$ cat src/rtl/fetch_mem_unit.sv
// fetch_mem_unit
// Multicycle datapath front end: holds PC, PCBack, IR and MDR and drives the
// shared instruction/data memory through a req/ready handshake. Any memory
// access raises oStall until the memory completes it, so the control FSM
// holds its state while oStall=1.
//
// Ports:
//   iClk, iRst            clock, synchronous active-high reset
//   iWritePC/iWritePCCond PC write strobes (the conditional one uses iZero)
//   iWritePCB             copy PC into PCBack
//   iWriteIR              load IR from the completing read
//   iLoadD                address select: 0=PC, 1=iALUOut
//   iMemRead/iMemWrite    access request
//   iOrigPC               next-PC source select
//   iALUResult/iALUOut    combinational / registered ALU results
//   iStoreData            store data
//   iMemRData/iMemReady   memory read data and completion
//   oMemReq/oMemWe/oMemAddr/oMemWData  memory request side
//   oPC/oPCBack/oInst/oMDR architectural registers
//   oStall/oMemErr        hold request to the control FSM, sticky error
module fetch_mem_unit #(
  parameter logic [31:0] RESET_PC = 32'h0040_0000,
  parameter int          TIMEOUT  = 16,
  parameter int          CNT_W    = 5
) (
  input  logic        iClk,
  input  logic        iRst,
  input  logic        iWritePC,
  input  logic        iWritePCCond,
  input  logic        iZero,
  input  logic        iWritePCB,
  input  logic        iWriteIR,
  input  logic        iLoadD,
  input  logic        iMemRead,
  input  logic        iMemWrite,
  input  logic [1:0]  iOrigPC,
  input  logic [31:0] iALUResult,
  input  logic [31:0] iALUOut,
  input  logic [31:0] iStoreData,
  input  logic [31:0] iMemRData,
  input  logic        iMemReady,
  output logic        oMemReq,
  output logic        oMemWe,
  output logic [31:0] oMemAddr,
  output logic [31:0] oMemWData,
  output logic [31:0] oPC,
  output logic [31:0] oPCBack,
  output logic [31:0] oInst,
  output logic [31:0] oMDR,
  output logic        oStall,
  output logic        oMemErr
);

  typedef enum logic [1:0] {
    IDLE  = 2'b00,
    BUSY  = 2'b01,
    ERROR = 2'b10
  } state_t;

  // Last BUSY cycle index before the access is declared dead.
  localparam logic [CNT_W-1:0] CNT_LAST = CNT_W'(TIMEOUT - 1);
  localparam logic [CNT_W-1:0] CNT_ONE  = CNT_W'(1);

  state_t           state_r, nextState_s;
  logic [CNT_W-1:0] waitCnt_r;
  logic [31:0]      pc_r, pcBack_r, inst_r, mdr_r, memAddr_r, memWData_r;
  logic             memReq_r, memWe_r, memErr_r, irIntent_r;
  logic [31:0]      reqAddr_s, nextPc_s;
  logic             reqAny_s, reqBad_s, reqOk_s;
  logic             stall_s, done_s, timeout_s, pcWrite_s;

  // Request decode: address select and legality of the requested access.
  always_comb begin
    reqAddr_s = iLoadD ? iALUOut : pc_r;
    reqAny_s  = iMemRead | iMemWrite;
    reqBad_s  = (iMemRead & iMemWrite) | (reqAny_s & (reqAddr_s[1:0] != 2'b00));
    reqOk_s   = reqAny_s & ~reqBad_s;
  end

  // Access FSM next state and stall generation.
  always_comb begin
    nextState_s = state_r;
    stall_s     = 1'b0;
    done_s      = 1'b0;
    timeout_s   = 1'b0;
    case (state_r)
      IDLE: begin
        if (reqBad_s) begin
          nextState_s = ERROR;
          stall_s     = 1'b1;
        end else if (reqOk_s) begin
          nextState_s = BUSY;
          stall_s     = 1'b1;
        end else begin
          stall_s     = 1'b0;
        end
      end
      BUSY: begin
        if (iMemReady) begin
          // Completing cycle: stall drops so this edge also commits PC/PCBack.
          nextState_s = IDLE;
          done_s      = 1'b1;
        end else if (waitCnt_r == CNT_LAST) begin
          nextState_s = ERROR;
          stall_s     = 1'b1;
          timeout_s   = 1'b1;
        end else begin
          stall_s     = 1'b1;
        end
      end
      ERROR: begin
        stall_s = 1'b1;
      end
      default: begin
        nextState_s = IDLE;
        stall_s     = 1'b1;
      end
    endcase
  end

  // Next-PC source mux; source 11 holds the current PC.
  always_comb begin
    case (iOrigPC)
      2'b00:   nextPc_s = iALUResult;
      2'b01:   nextPc_s = iALUOut;
      2'b10:   nextPc_s = {iALUResult[31:1], 1'b0};
      default: nextPc_s = pc_r;
    endcase
    pcWrite_s = (iWritePC | (iWritePCCond & iZero)) & ~stall_s;
  end

  // Access FSM state register.
  always_ff @(posedge iClk) begin
    if (iRst) begin
      state_r <= IDLE;
    end else begin
      state_r <= nextState_s;
    end
  end

  // Wait-cycle counter: counts BUSY cycles, cleared on completion.
  always_ff @(posedge iClk) begin
    if (iRst) begin
      waitCnt_r <= '0;
    end else if (state_r == BUSY) begin
      waitCnt_r <= done_s ? '0 : (waitCnt_r + CNT_ONE);
    end else if (state_r == IDLE) begin
      waitCnt_r <= '0;
    end
  end

  // Latched request: address, data, direction and IR intent are frozen
  // at the request so later PC or strobe changes cannot disturb the access.
  always_ff @(posedge iClk) begin
    if (iRst) begin
      memReq_r   <= 1'b0;
      memWe_r    <= 1'b0;
      memAddr_r  <= 32'h0000_0000;
      memWData_r <= 32'h0000_0000;
      irIntent_r <= 1'b0;
    end else if ((state_r == IDLE) && reqOk_s) begin
      memReq_r   <= 1'b1;
      memWe_r    <= iMemWrite;
      memAddr_r  <= reqAddr_s;
      memWData_r <= iStoreData;
      irIntent_r <= iWriteIR;
    end else if (done_s | timeout_s) begin
      memReq_r   <= 1'b0;
    end
  end

  // Sticky error flag, cleared only by reset.
  always_ff @(posedge iClk) begin
    if (iRst) begin
      memErr_r <= 1'b0;
    end else if (((state_r == IDLE) && reqBad_s) | timeout_s) begin
      memErr_r <= 1'b1;
    end
  end

  // Read-data capture into MDR and, when requested, IR.
  always_ff @(posedge iClk) begin
    if (iRst) begin
      mdr_r  <= 32'h0000_0000;
      inst_r <= 32'h0000_0000;
    end else if (done_s & ~memWe_r) begin
      mdr_r <= iMemRData;
      if (irIntent_r) begin
        inst_r <= iMemRData;
      end
    end
  end

  // PC and PCBack updates, both frozen while stalled.
  always_ff @(posedge iClk) begin
    if (iRst) begin
      pc_r     <= RESET_PC;
      pcBack_r <= 32'h0000_0000;
    end else begin
      if (pcWrite_s) begin
        pc_r <= nextPc_s;
      end
      if (iWritePCB & ~stall_s) begin
        pcBack_r <= pc_r;
      end
    end
  end

  assign oMemReq   = memReq_r;
  assign oMemWe    = memWe_r;
  assign oMemAddr  = memAddr_r;
  assign oMemWData = memWData_r;
  assign oPC       = pc_r;
  assign oPCBack   = pcBack_r;
  assign oInst     = inst_r;
  assign oMDR      = mdr_r;
  assign oStall    = stall_s;
  assign oMemErr   = memErr_r;

endmodule
$ cat config.mk
export PLATFORM = ihp-sg13g2
export DESIGN_NAME = fetch_mem_unit
export DESIGN_NICKNAME = d
export VERILOG_FILES = /design/src/rtl/fetch_mem_unit.sv
export SDC_FILE = /design/constraint.sdc
export NUM_CORES = 1
export LEC_CHECK = 0
export BUFFER_PORTS_ARGS = -buffer_cell sg13g2_buf_2
export CAP_MARGIN = 20
export CORE_MARGIN = 25
export CORE_UTILIZATION = 52
export CTS_CLUSTER_SIZE = 7
export DETAILED_ROUTE_END_ITERATION = 6
export PLACE_DENSITY_LB_ADDON = 0.12
export SLEW_MARGIN = 20
export SYNTH_ARGS = -nofsm -noshare
export SYNTH_HDL_FRONTEND = slang
export SYNTH_SLANG_ARGS = --single-unit
$ cat constraint.sdc
create_clock -name iClk -period 1.45 [get_ports iClk]
set_clock_uncertainty 0.05 [all_clocks]
set_input_delay 0.145 -clock iClk [delete_from_list [all_inputs] [get_ports iClk]]
set_output_delay 0.145 -clock iClk [all_outputs]
set_load 0.02 [all_outputs]
# Word-level counts from Yosys, hierarchy flattened
# Index checks and enable logic that the tools add are counted.
# Widths: inputs -> output; s select.
[totals]
reg_bits = 203
out_inout_bits = 196
[classes]
n_addsub = 1
n_eq_ne = 7
n_mux = 21
n_bitwise = 16
n_reduce_logical = 11
[op_table]
columns = ["op", "n"]
rows = [
  ["$pmux 32 s3", 1],
  ["$mux 32", 1],
  ["$mux 5", 3],
  ["$mux 1", 10],
  ["$mux 2", 4],
  ["$and 1x1->1", 7],
  ["$ne 3x3->1 const B", 2],
  ["$pmux 2 s3", 1],
  ["$reduce_bool 2->1", 3],
  ["$add 5x1->5 const B", 1],
  ["$eq 5x4->1 const B", 1],
  ["$or 1x1->1", 5],
  ["$eq 2x1->1 const B", 2],
  ["$eq 2x2->1 const B", 2],
  ["$logic_not 2->1", 2],
  ["$not 1->1", 4],
  ["$reduce_and 2->1", 2],
  ["$reduce_and 3->1", 1],
  ["$reduce_bool 3->1", 1],
  ["$logic_and 1x1->1", 2],
  ["$pmux 1 s2", 1],
]

# Longest topological paths before layout
# Gate-level depths: netlist of the first run.
[depth]
ltp_word = 12
mapped_depth = 9
depth_no_buf = 5

# Worst setup path before layout of the first run
# OpenSTA, ideal clock, no wires.
[synth_path]
path_type = "reg-to-reg"
from = "reg state_r[0]"
to = "reg pc_r[22] (netlist: oPC[22])"
setup_time_ns = 0.119
arrival_time_ns = 1.034
setup_slack_ns = 0.247
path_stages_with_launch = 9
path_buffers = 3
period_less_slack_ns = 1.203
path_cell_list = "dfrbpq_1 -> buf_8 -> nor4_1 -> a21o_1 -> buf_2 -> and2_1 -> buf_4 -> mux2_1 -> or2_1"
[synth_via]
elab_chain_len = 5
elab_cells_between_ends = 6
classes_between = "1 x eq/ne; 1 x mux; 2 x bitwise; 2 x reduce/logical"
[synth_lines]
columns = ["element", "line_no", "text"]
rows = [
  ["start, declared", "64", "state_t state_r, nextState_s;"],
  ["start signal, assigned", "137", "state_r <= nextState_s;"],
  ["$eq 2x1->1 or $logic_not 2->1 (tied branches)", "86", "case (state_r)"],
  ["$pmux 1 s2 *", "86", ""],
  ["$not 1->1 *", "129", "pcWrite_s = (iWritePC | (iWritePCCond & iZero)) & ~stall_s;"],
  ["$and 1x1->1 *", "129", ""],
  ["$reduce_and 2->1 (no line) *", "--", ""],
  ["end signal, assigned", "201", "pc_r <= nextPc_s;"],
  ["end, declared", "66", "logic [31:0] pc_r, pcBack_r, inst_r, mdr_r, memAddr_r, memWData_r;"],
]
# Every way passes the cells marked *; elsewhere a longest branch is shown, timed or not.
# A chain may end at the register's enable or synchronous reset.

# Worst setup path in the final report of the first run
[layout_path]
from = "reg state_r[0]"
to = "reg pc_r[15] (netlist: oPC[15])"
# Same word-level chain as after synthesis.

==> impl_metrics.ini, run 1 <==
[status]
status = finished clean

[route]
wl_metal2_um = 25450
routed_wl_um = 47400
drtAntennaViolNets = 0
viasPerCell = 5.316
drc = 0
drtIter0Drc = 542
first_pass_iters = 6
vias = 8872
wire_per_inst_um = 28.40
wl_metal3_um = 20280
wl_metal4_um = 1672

[die]
ioPinCount = 337
rows = 47
initial_utilization_pct = 53.30
fp.dieH_um = 231.3
die-area_um2 = 53500
die_w_um = 231.3
fp.coreArea_um2 = 32060
tap_cells = 0

[synthesis]
ys_ff_latch = 203
syn_area_um2 = 17090
ys_seq_area_share_pct = 58.18
yosys-top-cells-area = dfrbpq_1, nand2_1, a21oi_1
yosysTopAreaCellShare_pct = 58.18
postSynthCellCount = 987
yosys_warnings = 1
synth_cell_types = 31
syn_avg_cell_area_um2 = 17.32
synth_top_cell_by_area = dfrbpq_1

[timing]
tightest_slew_ps = 259.7
fin_hold_ws_ps = 35.64
setup_slack_ps = 107.6
hold_viol = 0
period_share_pct = 92.58
layout_min_cycle_time_ps = 1342
grt_setup_unrepaired = false
timing.slew.headroom_pct = 89.64
fmax_ghz = 0.7449
setup-tns-final_ps = 0
drv_fanout = 0
setup_viol = 0
finalMaxSlewViolations = 0

[clock_network]
numCtsBuffers = 38
clk_latency_ps = 290
cts_setup_buffers = 0
cts.clk_slew.worst_paths_ps = 20
clkSinkCount = 203
cts_max_level = 3
clockBufferDepth = 3
cts_tree = built
cts_root_buffer = buf_8

[placed_design]
dp_slack_ps = 41.85
gp_congestion = 0.5875
dpl.hpwl_um = 36160
io_buffers = 336

[worst_setup_path]
ff2ff_setup_slack_ps = 110
timing.rr.start = state_r[0]
cp.arrival_ps = 1440
critPathLaunchType = register
worstSetupPathType = register to register
cp_data_required_time_ps = 1550
critPathCaptureType = register
crit_fanout = 8
cp-startpoint = state_r[0]

[power_and_ir_drop]
p_int_mw = 12.18
leakage_nw = 648.1
switching_share_pct = 17.56
pwr-share-clk_pct = 36.4
peakVddDrop_mv = 12.69
power.switching_mw = 2.596
comb_power_share_pct = 9.3
power_density_nw_per_um2 = 599.5
seqPwrFrac_pct = 54.3

[grt]
grt_pass1_vias = 9253
antenna_found_initial = 0
track_usage_pct = 11.41
grt_start_max_net_pins = 9
grt_pass1_wl_um = 70200
grt.overflow.total = 0

[final_layout]
final_util_pct = 76.88
area_delta_synth_final_pct = 44.24
final_layout_size_suffix_gt1_share_pct = 25.40
fillers = 1363
antenna_cells = 0
finalNetCount = 1809
final_cell_mix = buf_2, nand2_1, dfrbpq_1, tiehi, a21oi_1
layout_commonest_cell = buf_2

[job]
cap_viol_max_count = 0

[min_path]
min_from = iMemWrite
min_path_type = input port to register
Yosys cell counts:
master / instances
a21o_1: 1
a21oi_1: 141
a21oi_2: 1
a221oi_1: 1
a22oi_1: 1
and2_1: 4
buf_1: 44
buf_2: 17
buf_4: 8
buf_8: 10
dfrbpq_1: 203
inv_1: 4
mux2_1: 64
nand2_1: 264
nand2_2: 1
nand2b_1: 3
nand3_1: 1
nand3b_1: 1
nand4_1: 2
nor2_1: 128
nor2b_1: 6
nor2b_2: 1
nor3_1: 64
nor3_2: 1
nor4_1: 4
nor4_2: 1
o21ai_1: 6
or2_1: 1
or4_1: 1
tiehi: 1
xnor2_1: 2
power by group through the flow:
stage          logic [mW]  registers [mW]  clock network (mW)
6_report             1.38            8.02                5.38
5_1_grt              1.50            8.04                5.62
4_1_cts              1.36            8.02                5.41
3_5_place_dp         1.24            8.08                   0
3_3_place_gp         1.22            8.07                   0
2_1_floorplan       0.590            8.18                   0
repair_timing:
action                                  4_1_cts  5_1_grt
endpoints found under the setup margin        0       65
endpoints found under the hold margin        95        0
gates resized for setup                       0        6
hold buffers                                 65        0
layout make-up:
class	instances	area, um^2	share of cell area (%)
repair buffers	518	5242	21.26
flip-flops and latches	203	9945	40.34
clock buffers	41	1664	6.749
tie cells	203	1473	5.976
multi-input cells	700	6307	25.58
inverters	4	21.77	0.08832
critical path, stage by stage, from the launching register on:
cell	delay (ps)
dfrbpq_1	240
nor2b_2	190
a21o_2	180
and2_1	110
buf_1	130
buf_2	160
nor2_1	50
nor3_1	100
metal layers:
metal   vias to the layer above  global-route usage [%]  part of all wire, %
Metal5                        -                       0                    0
Metal4                        0                  0.3051                  3.5
Metal3                      240                   17.27                   43
Metal2                     4050                   29.39                   54
Metal1                     4582                       -                    -
metrics by stage:
| stage | area (um^2) | total power, mW | std cells |
|---|---|---|---|
| floorplan | 18560 | 8.772 | 1189 |
| global placement | 21910 | 9.290 | 1563 |
| detailed placement | 21910 | 9.320 | 1563 |
| CTS | 24630 | 14.79 | 1669 |
| global route | 24650 | 15.17 | 1669 |
| finish | 24650 | 14.78 | 1669 |
logic make-up (layout without fill, tap and decap cells):
logic type                Yosys count  after routing  share of synthesized area, %
DFF                               203            203                         58.18
and+or+nand+nor                   483            483                         21.74
muxes                              64             64                         6.794
other                               1            203                       0.04246
AOI/OAI and AO/OA                 151            151                         8.110
buffers and inverters              83            563                         4.958
xor gates and xnor gates            2              2                        0.1699
path summary, 6_finish.rpt:
path | end | cells after the start
min reg2reg | oMemAddr[1] | 2
max reg2reg | oPC[15] | 7
max | oPC[15] | 7
min | oMemWe | 3
sequential cells by signal (all words and copies together) (netlist names):
register,count
oInst,32
oMDR,32
oMemAddr,32
oMemWData,32
oPCBack,32
oPC,32
waitCnt_r,5
state_r,2
irIntent_r,1
oMemErr,1
oMemReq,1
oMemWe,1
Power figures use the tool's default switching activity.
==> inputs of run 2 (changes only) <==
- CORE_MARGIN: 25 -> 20
==> impl_metrics.ini, run 2 (same netlist as run 1, synthesis figures left out) <==
[status]
status = finished clean

[die]
die-area_um2 = 48970
fp.coreArea_um2 = 32150
initial_utilization_pct = 53.16
ioPinCount = 337
die_w_um = 221.3
rows = 47
tap_cells = 0
fp.dieH_um = 221.3

[grt]
grt_pass1_wl_um = 67260
track_usage_pct = 12.05
grt.overflow.total = 0
grt_pass1_vias = 9156
grt_start_max_net_pins = 9
antenna_found_initial = 0

[clock_network]
clk_latency_ps = 290
numCtsBuffers = 38
cts.clk_slew.worst_paths_ps = 30
cts_root_buffer = buf_8
clockBufferDepth = 3
clkSinkCount = 203
cts_tree = built
cts_max_level = 3

[timing]
tightest_slew_ps = 268.4
fin_hold_ws_ps = 36.65
fmax_ghz = 0.7498
setup_slack_ps = 116.4
period_share_pct = 91.97
grt_setup_unrepaired = false
hold_viol = 0
drv_fanout = 0
finalMaxSlewViolations = 0
timing.slew.headroom_pct = 89.30
layout_min_cycle_time_ps = 1334
setup-tns-final_ps = 0
setup_viol = 0

[worst_setup_path]
cp-startpoint = oPC[0]
timing.rr.start = oPC[0]
worstSetupPathType = register to register
critPathLaunchType = register
cpMostUsedCell = buf_1
cpMaxStageDelayCell = buf_1
crit_chain = nor3_2, a21oi_2, nor4_2, buf_1, buf_1, nand2_1, a21oi_1
cp_data_required_time_ps = 1530
crit_fanout = 7
cp.arrival_ps = 1420
critPathMaxStageDelay_ps = 190
critPathCaptureType = register

[power_and_ir_drop]
peakVddDrop_mv = 23.54
leakage_nw = 659.0
power_density_nw_per_um2 = 602.0

[final_layout]
fillers = 1364
layout_commonest_cell = buf_2
final_cell_mix = buf_2, nand2_1, tiehi
area_delta_synth_final_pct = 43.65
final_layout_size_suffix_gt1_share_pct = 25.07
antenna_cells = 0
finalNetCount = 1811
multiInputGateArea_um2 = 6310
regArea_um2 = 9947

[placed_design]
io_buffers = 336
gp_congestion = 0.6011
dpl.hpwl_um = 34280
dp_slack_ps = 25.63

[route]
wire_per_inst_um = 26.94
first_pass_iters = 4
vias = 8915
routed_wl_um = 45020
viasPerCell = 5.335
drc = 0
drtIter0Drc = 395
drtAntennaViolNets = 0

[min_path]
min_path_type = input port to register
min_from = iMemWrite

[job]
cap_viol_max_count = 0
run 2: cell types whose count changed in the layout (fill, tap and decap cells not counted), sizes merged:
| cell | before | now |
|---|---|---|
| buf | 494 | 496 |
run 2: area by class of cell:
cell class              instances  area share (%)
multi-input cells             700           25.70
inverters                       4         0.08868
tie cells                     203           6.001
clock buffers                  41           6.776
repair buffers                520           20.92
flip-flops and latches        203           40.51
run 2: path summary, 6_finish.rpt:
kind | endpoint | slack (ps) | depth (start not counted)
setup reg to reg | oMemWData[16] | 120 | 7
hold reg to reg | oMemAddr[1] | 220 | 2
setup / recovery | oMemWData[16] | 120 | 7
hold / removal | oMemWe | 40 | 3
run 2: layer usage:
| metal | GRT usage (%) | up-vias | routed length, um | part of all wire [%] |
|---|---|---|---|---|
| Metal1 | - | 4582 | - | - |
| Metal2 | 31.51 | 4123 | 24550 | 55 |
| Metal3 | 17.50 | 210 | 18780 | 42 |
| Metal4 | 0.8345 | 0 | 1697 | 3.8 |
| Metal5 | 0 | - | 0 | 0 |
run 2: repair_timing:
action | 4_1_cts | 5_1_grt
gates resized for setup | 0 | 7
hold endpoints to repair | 95 | 0
hold buffers | 65 | 0
setup buffers | 0 | 2
endpoints found under the setup margin | 0 | 83
run 2: stage by stage:
| stage | area [um^2] | util [%] | std cells | power (mW) |
|---|---|---|---|---|
| 6_report | 24550 | 76.37 | 1671 | 14.78 |
| 5_1_grt | 24550 | 76.37 | 1671 | 15.17 |
| 4_1_cts | 24510 | 76.25 | 1669 | 14.78 |
| 3_5_place_dp | 21790 | 67.77 | 1563 | 9.297 |
| 3_3_place_gp | 21790 | 67.77 | 1563 | 9.272 |
| 2_1_floorplan | 18560 | - | 1189 | 8.772 |
run 2: worst max-delay path: cells and delay by family (launching register included):
family	cells	cell delay (ps)
buffers and inverters	2	380
AOI/OAI and AO/OA	2	220
and+or+nand+nor	3	340
DFF	1	180
run 2: power breakdown:
part	switching, mW	internal (mW)	total (mW)
clock network	1.74	3.65	5.39
registers	0.113	7.91	8.03
logic	0.753	0.607	1.36
==> inputs of run 3 (changes only) <==
- CORE_UTILIZATION: 52 -> 48
- CTS_BUF_LIST: not set -> sg13g2_buf_4
- clock period: 1.45 -> 1.2 ns (I/O delays scaled with it)
==> impl_metrics.ini, run 3 (same netlist as run 1, synthesis figures left out) <==
[status]
status = finished, violations left
violations = negative setup slack

[final_layout]
multiInputGateArea_um2 = 6566
fillers = 1526
layout_commonest_cell = buf_2
area_delta_synth_final_pct = 52.25
final_layout_size_suffix_gt1_share_pct = 29.64
finalNetCount = 1921
antenna_cells = 0
regArea_um2 = 9952
fin_area_um2 = 26020
final_cell_mix = buf_2, nand2_1, tiehi

[route]
wl_metal2_um = 25390
vias = 9162
first_pass_iters = 4
wl_metal3_um = 19960
drtAntennaViolNets = 0
wire_per_inst_um = 25.95
viasPerCell = 5.076
routed_wl_um = 46840
drtIter0Drc = 405
wl_metal4_um = 1497
drc = 0

[power_and_ir_drop]
p_int_mw = 12.13
power.switching_mw = 2.851
comb_power_share_pct = 13.6
seqPwrFrac_pct = 64.5
pwr-share-clk_pct = 21.9
peakVddDrop_mv = 16.81
leakage_nw = 746.4
switching_share_pct = 19.03
power_density_nw_per_um2 = 575.5
power_mw = 14.98

[worst_setup_path]
critPathLaunchType = register
crit_fanout = 6
worstSetupPathType = register to register
critPathCaptureType = register
cp.arrival_ps = 1400
reg2reg_depth = 7
cp_data_required_time_ps = 1390

[clock_network]
clk_latency_ps = 370
cts_max_level = 3
clkSinkCount = 203
cts_tree = built
numCtsBuffers = 45
cts_root_buffer = buf_4
clockBufferDepth = 3
cts.clk_slew.worst_paths_ps = 50

[grt]
grt_start_max_net_pins = 9
grt.overflow.total = 0
track_usage_pct = 11.24
antenna_found_initial = 0
grt_pass1_wl_um = 67540
grt_pass1_vias = 9333

[die]
fp.coreArea_um2 = 34850
ioPinCount = 337
initial_utilization_pct = 49.04
die_w_um = 228.7
fp.dieH_um = 228.7
tap_cells = 0
rows = 49
die-area_um2 = 52300

[timing]
tightest_slew_ps = 258.8
period_share_pct = 100.8
setup_viol = 2
setup-tns-final_ps = -10.43
layout_min_cycle_time_ps = 1209
setup_slack_ps = -9.106
finalMaxSlewViolations = 0
timing.slew.headroom_pct = 89.68
fmax_ghz = 0.8271
grt_setup_unrepaired = true
fin_hold_ws_ps = 15.06
hold_viol = 0
drv_fanout = 0

[placed_design]
io_buffers = 336
gp_congestion = 0.5955
postPlaceCellArea_um2 = 22290
dpl.hpwl_um = 34780

[min_path]
min_path_cells = 4
min_path_type = input port to register

[job]
cap_viol_max_count = 0
-- run 3: cell types whose count changed in the layout (fill, tap and decap cells not counted), moves of 17 or more --
cell,delta
buf_16,-29
buf_4,+59
buf_8,+17
dlygate4sd3_1,+71
nor3_1,-17
nor3_2,+17
-- run 3: repair_timing --
item,4_1_cts,5_1_grt
hold buffers,134,2
setup buffers,1,12
endpoints found under the setup margin,44,99
pin swaps,1,33
hold endpoints to repair,156,2
resized for setup,5,91
-- run 3: critical path, cell delays in order (launching register included) --
cell	delay, ps
dfrbpq_2	190
nor3_2	90
a21oi_2	50
nor4_2	270
buf_8	160
buf_4	110
nand2_1	60
a21oi_1	90
-- run 3: routing by layer --
metal	track usage (%)	up-vias	part of all wire, %
Metal5	0	-	0
Metal4	0.1098	0	3.2
Metal3	16.96	213	43
Metal2	29.25	4126	54
Metal1	-	4823	-
-- run 3: area by class of cell --
cell class	instances	share of cell area, %
Tie cell	203	5.662
Clock inverter	23	0.5508
Inverter	4	0.08367
Clock buffer	49	2.733
Timing Repair Buffer	623	27.49
Sequential cell	203	38.24
Multi-Input combinational cell	700	25.23
-- run 3: worst paths after layout --
path	start	to	slack (ps)
hold / removal	iALUOut[22]	oMemAddr[22]	20
hold reg to reg	oMemAddr[0]	oMemAddr[0]	230
setup reg to reg	oPC[1]	oMemWData[18]	-9
setup / recovery	oPC[1]	oMemWData[18]	-9
-- run 3: per-stage QoR --
| stage | setup WS (ps) | instances | utilization (%) |
|---|---|---|---|
| final | -9.106 | 1805 | 74.67 |
| after global routing | -83.46 | 1805 | 74.67 |
| after CTS | 4.258 | 1791 | 72.74 |
| after detailed placement | -75.43 | 1584 | 63.95 |
| after global placement | -5.918 | 1583 | 63.93 |
| after floorplan | 19.14 | 1189 | - |
-- run 3: power by group through the flow --
| stage | clock, mW | combinational (mW) | sequential, mW |
|---|---|---|---|
| floorplan | 0 | 0.714 | 9.89 |
| global placement | 0 | 1.54 | 9.76 |
| detailed placement | 0 | 1.56 | 9.77 |
| CTS | 3.32 | 1.84 | 9.65 |
| global route | 3.60 | 2.20 | 9.66 |
| finish | 3.28 | 2.04 | 9.65 |
